**config.mk**
```make
export PLATFORM = asap7
export DESIGN_NAME = game_ctrl
export DESIGN_NICKNAME = d
export VERILOG_FILES = /design/src/rtl/game_ctrl.sv
export SDC_FILE = /design/constraint.sdc
export NUM_CORES = 1
export LEC_CHECK = 0
export ABC_CLOCK_PERIOD_IN_PS = 390
export BUFFER_PORTS_ARGS = -buffer_cell BUFx4_ASAP7_75t_R
export CAP_MARGIN = 5
export CORE_MARGIN = 1
export CORE_UTILIZATION = 55
export CORNER = TC
export DETAILED_ROUTE_END_ITERATION = 16
export PLACE_DENSITY = 0.8
export REMOVE_ABC_BUFFERS = 1
export SLEW_MARGIN = 20
export SYNTH_ARGS = -nofsm -noshare
export SYNTH_HDL_FRONTEND = slang
export SYNTH_SLANG_ARGS = --single-unit
```
**constraint.sdc**
```tcl
# times in ps, capacitances in fF
create_clock -name clk -period 390 [get_ports clk]
set_input_delay 58.5 -clock clk [delete_from_list [all_inputs] [get_ports clk]]
set_output_delay 58.5 -clock clk [all_outputs]
set_load 2 [all_outputs]
```
**src/rtl/game_ctrl.sv**
```systemverilog
// Word-scramble game sequencer: mode select, round timer, round counter and request pulses.
// Optional GAMECTRL_MODE_TIME_EN: round length is ROUND_TICKS >> modeSel (minimum 1).
module game_ctrl #(
  parameter int TICK_DIV     = 50000000,
  parameter int ROUND_TICKS  = 30,
  parameter int RESULT_TICKS = 2,
  parameter int NUM_ROUNDS   = 5
) (
  input  logic       clk,
  input  logic       rst,
  input  logic       btnEnter,
  input  logic       btnUp,
  input  logic       guessValid,
  input  logic       guessCorrect,
  output logic [2:0] controlSig,
  output logic [7:0] modeDisp,
  output logic [1:0] modeSel,
  output logic       newWord,
  output logic       scoreInc,
  output logic       scoreClr,
  output logic [5:0] timeLeft,
  output logic [3:0] roundNum,
  output logic       gameOver
);

  localparam int PW = (TICK_DIV > 1) ? $clog2(TICK_DIV) : 1;
  localparam int HW = (RESULT_TICKS > 1) ? $clog2(RESULT_TICKS + 1) : 1;

  // The state code is the display mux select, so controlSig comes straight off the state register.
  typedef enum logic [2:0] {
    IDLE   = 3'b000,
    MODE   = 3'b001,
    PLAY   = 3'b010,
    RES_OK = 3'b011,
    FINAL  = 3'b100,
    RES_TO = 3'b101
  } state_t;

  state_t          state_q, state_d;
  logic [PW-1:0]   presc_q, presc_d;
  logic [HW-1:0]   hold_q, hold_d;
  logic [1:0]      mode_sel_d;
  logic [5:0]      time_d, reload;
  logic [3:0]      round_d;
  logic [7:0]      mode_disp_d;
  logic            new_word_d, score_inc_d, score_clr_d, game_over_d;
  logic            tick, hold_end;

  assign controlSig = state_q;
  assign tick       = (presc_q == PW'(TICK_DIV - 1));

`ifdef GAMECTRL_MODE_TIME_EN
  logic [5:0] shifted;
  assign shifted = 6'(ROUND_TICKS) >> modeSel;
  assign reload  = (shifted == 6'd0) ? 6'd1 : shifted;
`else
  assign reload  = 6'(ROUND_TICKS);
`endif

  always_comb begin
    state_d     = state_q;
    presc_d     = '0;
    hold_d      = '0;
    mode_sel_d  = modeSel;
    time_d      = timeLeft;
    round_d     = roundNum;
    new_word_d  = 1'b0;
    score_inc_d = 1'b0;
    score_clr_d = 1'b0;
    hold_end    = 1'b0;
    case (state_q)
      IDLE: begin
        if (btnEnter) begin
          state_d     = MODE;
          score_clr_d = 1'b1;
          round_d     = 4'd0;
        end
      end
      MODE: begin
        if (btnEnter) begin
          state_d    = PLAY;
          new_word_d = 1'b1;
          round_d    = 4'd1;
          time_d     = reload;
        end else if (btnUp) begin
          mode_sel_d = modeSel + 2'd1;
        end
      end
      PLAY: begin
        presc_d = tick ? '0 : presc_q + PW'(1);
        if (guessValid && guessCorrect) begin
          state_d     = RES_OK;
          score_inc_d = 1'b1;
          presc_d     = '0;
        end else if (tick) begin
          if (timeLeft <= 6'd1) begin
            time_d  = 6'd0;
            state_d = RES_TO;
            presc_d = '0;
          end else begin
            time_d = timeLeft - 6'd1;
          end
        end
      end
      RES_OK, RES_TO: begin
        presc_d  = tick ? '0 : presc_q + PW'(1);
        hold_d   = tick ? hold_q + HW'(1) : hold_q;
        hold_end = btnEnter || (tick && (hold_q == HW'(RESULT_TICKS - 1)));
        if (hold_end) begin
          presc_d = '0;
          hold_d  = '0;
          if (roundNum == 4'(NUM_ROUNDS)) begin
            state_d = FINAL;
          end else begin
            state_d    = PLAY;
            round_d    = roundNum + 4'd1;
            new_word_d = 1'b1;
            time_d     = reload;
          end
        end
      end
      FINAL: begin
        if (btnEnter) begin
          state_d = IDLE;
          round_d = 4'd0;
        end
      end
      default: begin
        state_d = IDLE;
        round_d = 4'd0;
      end
    endcase

    mode_disp_d = 8'hFF;
    if (state_d == MODE) begin
      case (mode_sel_d)
        2'd0:    mode_disp_d = 8'hF9;
        2'd1:    mode_disp_d = 8'hA4;
        2'd2:    mode_disp_d = 8'hB0;
        default: mode_disp_d = 8'h99;
      endcase
    end
    game_over_d = (state_d == FINAL);
  end

  always_ff @(posedge clk) begin
    if (rst) begin
      state_q  <= IDLE;
      presc_q  <= '0;
      hold_q   <= '0;
      modeSel  <= 2'd0;
      modeDisp <= 8'hFF;
      timeLeft <= 6'd0;
      roundNum <= 4'd0;
      newWord  <= 1'b0;
      scoreInc <= 1'b0;
      scoreClr <= 1'b0;
      gameOver <= 1'b0;
    end else begin
      state_q  <= state_d;
      presc_q  <= presc_d;
      hold_q   <= hold_d;
      modeSel  <= mode_sel_d;
      modeDisp <= mode_disp_d;
      timeLeft <= time_d;
      roundNum <= round_d;
      newWord  <= new_word_d;
      scoreInc <= score_inc_d;
      scoreClr <= score_clr_d;
      gameOver <= game_over_d;
    end
  end

endmodule

```
[Yosys cells after proc, flatten, opt, wreduce, memory -nomap -nowiden]
Index checks and enable logic that the tools add are counted.
Word-level totals
  register bits: 55
  bits in latches: 0
  memory bits (writable): 0
  ROM bits: 0
  input port bits: 6
  output and inout bits: 27
  word-level logic and storage cells: 89
  memories: 0
Operators by class
  add/subtract/negate cells: 5
  multipliers: 0
  div/mod/pow operators: 0
  magnitude comparators: 1
  equal/unequal tests: 18
  shift operators: 0
  muxes and demuxes: 36
  bitwise gates (word level): 4
  reductions and logical operators: 14
Operators with widths (number)
  26-bit two-way mux: 5
  26-bit one-hot mux with 2 select lines: 1
  6-bit two-way mux: 6
  26-bit by 1-bit adder with 26-bit output (second input constant): 1
  26-bit == test (second input constant): 1
  3-bit two-way mux: 8
  7-bit one-hot mux with 3 select lines: 1
  6-bit one-hot mux with 3 select lines: 1
  4-bit two-way mux: 4
  4-bit one-hot mux with 4 select lines: 1
  3-bit one-hot mux with 5 select lines: 1
  2-bit inequality test (second input constant): 5
  2-bit OR reduction: 5
  3-bit == test (second input constant): 3
  3-bit by 1-bit == test with 1-bit output (second input constant): 2
  3-bit by 2-bit == test with 1-bit output (second input constant): 2
  6-bit by 1-bit less-or-equal comparator with 1-bit output (second input constant): 1
  2-bit two-way mux: 3
  6-bit AND reduction: 1
  6-bit by 1-bit subtractor with 6-bit output (second input constant): 1
  5-bit AND reduction: 1
  2-bit by 1-bit adder with 2-bit output (second input constant): 2
  4-bit by 1-bit adder with 4-bit output (second input constant): 1
  2-bit by 1-bit == test with 1-bit output (second input constant): 2
  other kinds (12): 19

[Longest topological paths before layout]
  depth after elaboration: 8
  mapped depth: 10
  depth with buffers taken out: 6

[Worst setup path after synthesis]
No wires, ideal clock.
  kind: register to register
  start: reg presc_q[0]
  end: reg presc_q[23]
  library setup time: 20.1 ps
  data arrival time: 345.7 ps
  data required time: 369.9 ps
  path slack: 24.2 ps
  stages on the path, launching flop included: 8
  period minus slack after synthesis: 365.8 ps
  path through: DFFHQNx1 -> OR5x1 -> BUFx3 -> OR4x1 -> OR5x1 -> OR5x1 -> NAND2x1 -> OA211x2
Between the ends
  word-level cells in the longest chain between the ends: 6
RTL lines
  start, declared: RTL line 40  | logic [PW-1:0] presc_q, presc_d;
  start signal, assigned: RTL line 161  | presc_q <= presc_d;
  26-bit by 1-bit adder with 26-bit output or 26-bit == test (tied branches): RTL line 90, 106, 50
  26-bit two-way mux: RTL line 90, 106
  26-bit two-way mux: RTL line 96  | if (timeLeft <= 6'd1) begin
  26-bit two-way mux: RTL line 95  | end else if (tick) begin
  26-bit two-way mux: RTL line 91  | if (guessValid && guessCorrect) begin
  26-bit one-hot mux with 2 select lines (*): RTL line 71  | case (state_q)
Mark *: on every way between the ends. The rest lies on a longest branch, timed or not.
A chain may end at the register's enable or synchronous reset.

[Worst setup path in the final report]
  start: reg presc_q[1]
  end: reg presc_q[14]
Same word-level chain as after synthesis.

==> results by group <==
Clock tree
  – H-Tree Depth: 2
  – CTS tree: built
  – Root buffer cell: BUFx2
  – Clock Pin Slew Worst Setup and Hold Paths: roughly 47 ps
  – Setup Buffers After CTS: 0
  – Max Root-Sink Buffers: 2
  – CTS Hold Bufs: 0
  – # clock sinks: 53
  – Post-cts resize count: 0
  – Num CTS Buffers: 5
  – Clock Latency Late Sink: ~60 ps

Final layout
  – Layout area overhead: 13.8%
  – Number of antenna diodes: 0
  – Fillers: approximately 410
  – Proportion of layout cells with a drive suffix above 1: 0.314
  – Nets: between 300 and 400
  – Fin area: ~46 µm²

Global routing
  – First-pass GRT wire length: around 1100 µm
  – Gr ovfl total: 0
  – Largest net degree at the start of global routing: 19
  – Vias in the first global route: 2640
  – Total global-route track usage: 0.0751

Power
  – Comb pwr share: 0.212
  – Switch Pwr: between 0.09 and 0.1 mW
  – Sequential share of power: 0.474
  – Sw frac: 0.262
  – Int Pwr: 0.276 mW
  – Pwr Density: between 8000 and 9000 mW/mm²
  – Max IR drop VDD: about 2.7 mV
  – Clock group share of total power: 0.314
  – Leakage dissipation: around 45 nW

STA
  – Final Skew: between 6 and 7 ps
  – Final Cycle Share: 0.961
  – RSZ-0062 raised after global routing: false
  – Final Hold Vio Count: 0
  – Setup TNS: 0 ps
  – Rel. slew slack: 0.744
  – Peak Freq: 2670 MHz
  – Worst-margin pin slew: between 80 and 90 ps
  – Fin crit period: 375 ps
  – Finish-stage setup viols: 0
  – Max-slew violation count: 0

Route
  – M4 wire length: 46 µm
  – First-pass DRT Iterations: 4
  – Vias: about 2800
  – Antenna-violating nets left: 0
  – Iteration-0 DRC Markers: 48
  – Routed Wire Length: between 600 and 700 µm
  – # DRC: 0
  – Top Metal Used: M5
  – M2 WL: roughly 270 µm
  – DR WL M3: 313 µm
  – Drt via density: roughly 6.7
  – WL/cell: roughly 1.6 µm

Worst hold path
  – Hold Path Sink: roundNum[3]
  – Hold_sp: rst
  – Worst Hold Depth: 2
  – Min-Delay Path Class: in2reg

Synthesis
  – Sequential share of the synthesized area: 0.381
  – Largest family of logic cells by synthesized area: simple AND/OR/NAND/NOR gates
  – Count of warnings emitted by yosys: 1
  – Post-synth design cell area: 40.6 µm²
  – Post-synthesis adder-cell area fraction: 0
  – Netlist cell types: 34
  – Simple-gate share of the synthesized area: 0.349
  – Synth Instances: 320
  – Mean area per synthesized cell: around 0.13 µm²
  – XOR/XNOR share of the synthesized area: 0.0474
  – Yosys reg bits: 53
  – Compound-Gate Fraction of Synth Area: 0.135

Outcome
  – Status: finished, final reports clean

Placement
  – Buffers on Ports: 31
  – GPL Wtd Cong: between 0.5 and 0.6
  – Post-DP Area: ~45 µm²
  – HPWL after DPL: a little over 500 µm

Critical path
  – Startpoint Class: flip-flop
  – R2r startpoint: presc_q[1]
  – Critical Path AT: 437 ps
  – Critical path class: reg2reg
  – Max Fanout on Critical Path: 18
  – Most frequent CP cell: AND2x4
  – Depth of the most critical reg-to-reg path: 7
  – Crit path required time: between 400 and 500 ps
  – Endpoint class of the critical path: flip-flop
  – R2r endpoint: presc_q[14]
  – FF-to-FF setup slack: 15 ps
  – Slowest cell on crit path: DFFHQNx1
  – Cell chain of the critical path: OR5x1 -> OR3x2 -> OR4x1 -> AND2x4 -> OA211x2 -> BUFx6f -> AND2x4
  – Max incr delay on CP: ~73 ps

Floorplan
  – Num ports: 33
  – Starting density of the core: 0.569
  – Die height: 10.6 µm
  – Chip width: 10.6 µm
  – Core ar.: just over 70 µm²
  – Die area: between 100 and 150 µm²
  – Rows: 31

Job
  – Max Cap Viol: 0
## layout make-up
cell class | count | area, µm² | area share
Clock buffer | 8 | 1.31 | 0.0284
Inverter | 41 | 1.79 | 0.0388
Multi-Input combinational cell | 209 | 21.6 | 0.468
Sequential cell | 53 | 15.5 | 0.334
Tap cell | 62 | 1.81 | 0.0391
Tie cell | 1 | 0.0437 | 0.000947
Timing Repair Buffer | 42 | 4.18 | 0.0906
## kinds of logic (layout without fill, tap and decap cells)
| logic type | after synthesis | in the layout |
|---|---|---|
| AND/OR/NAND/NOR | 147 | 147 |
| buffers and inverters | 57 | 91 |
| flip-flops | 53 | 53 |
| AO/OA/AOI/OAI | 50 | 50 |
| XOR/XNOR | 12 | 12 |
| other | 1 | 1 |
## power by group through the flow
stage | clock network [mW] | registers (mW) | logic [mW]
2_1_floorplan | 0 | 0.185 | 0.0584
3_3_place_gp | 0 | 0.185 | 0.0783
3_5_place_dp | 0 | 0.185 | 0.0788
4_1_cts | 0.119 | 0.177 | 0.0790
5_1_grt | 0.124 | 0.178 | 0.0829
6_report | 0.117 | 0.177 | 0.0791
## synthesized netlist by cell type, drive strengths merged
master | instances | area, µm²
AND4 | 11 | 1.12
DFFHQN | 53 | 15.5
AO21 | 17 | 1.49
AO32 | 1 | 0.117
INV | 41 | 1.79
OAI22 | 2 | 0.292
OAI21 | 7 | 0.816
AND2 | 14 | 1.57
NOR3 | 2 | 0.321
AND5 | 6 | 0.700
AOI21 | 6 | 0.700
AND3 | 27 | 2.48
OR5 | 6 | 0.700
OA21 | 7 | 0.714
OR3 | 25 | 2.20
NAND3 | 1 | 0.160
TIEHI | 1 | 0.0437
NOR2 | 9 | 0.787
XOR2 | 4 | 0.642
AOI211 | 1 | 0.175
NAND2 | 27 | 2.36
AO221 | 1 | 0.146
OR4 | 8 | 0.816
AO211 | 1 | 0.233
OR2 | 11 | 0.962
XNOR2 | 8 | 1.28
BUF | 16 | 1.71
OA211 | 7 | 0.816
## registers in the layout, indices dropped and copies added (netlist names)
name,count
roundNum,4
modeDisp,6
modeSel,2
newWord,1
scoreInc,1
presc_q,26
controlSig,3
gameOver,1
scoreClr,1
hold_q,2
timeLeft,6
## cells in the final DEF, fill, tap and decap left out
cell,synthesis,layout
AND2x2,8,8
AND2x4,6,6
AND3x1,19,19
AND3x2,8,8
AND4x1,11,11
AND5x1,6,6
AO211x2,1,1
AO21x1,17,17
AO221x1,1,1
AO32x1,1,1
AOI211x1,1,1
AOI21x1,6,6
BUFx2,11,6
BUFx24,0,2
BUFx3,1,10
BUFx4,0,31
BUFx6f,2,1
DFFHQNx1,53,53
INVx1,41,41
NAND2x1,27,27
NAND3x1,1,1
NOR2x1,9,9
NOR3x1,2,2
OA211x2,7,7
OA21x2,7,7
OAI21x1,7,7
OAI22x1,2,2
OR2x2,11,11
OR3x1,24,24
OR3x2,1,1
OR4x1,8,8
OR5x1,6,6
TIEHIx1,1,1
XNOR2x2,8,8
XOR2x2,4,4
## routing by layer
layer	global-route usage	vias up
M5	0.0204	0
M2	0.180	1477
M4	0.0167	24
M7	0	-
M1	-	1160
M3	0.149	125
M6	0	0
## worst max-delay path by stage
stage / to / start / cells past startpoint / slack, ps
6_report: presc_q[14] / presc_q[1] / 7 / 15
5_1_grt: presc_q[0] / presc_q[3] / 7 / 3
4_1_cts: presc_q[12] / presc_q[1] / 7 / 17
3_5_place_dp: presc_q[12] / presc_q[1] / 7 / 22
3_3_place_gp: presc_q[12] / presc_q[1] / 7 / 26
2_1_floorplan: presc_q[23] / presc_q[0] / 6 / 0.3
## worst max-delay path, delay by kind of cell, from the launching register on
kind	cells	cell delay, ps
simple gates	5	222
flops	1	73
compound gates	1	46
buf+inv	1	33
## stage by stage
stage	setup WS, ps	cells	hold WS (ps)	utilization	total power [mW]
finish	15.2	416	26.3	0.647	0.374
floorplan	0.304	304	53.2	-	0.243
global route	2.96	416	22.3	0.647	0.384
CTS	17.3	416	25.1	0.647	0.375
detailed placement	22.0	408	66.8	0.629	0.264
global placement	25.7	408	66.6	0.629	0.263
No activity file was read; power rests on OpenSTA's default activity.
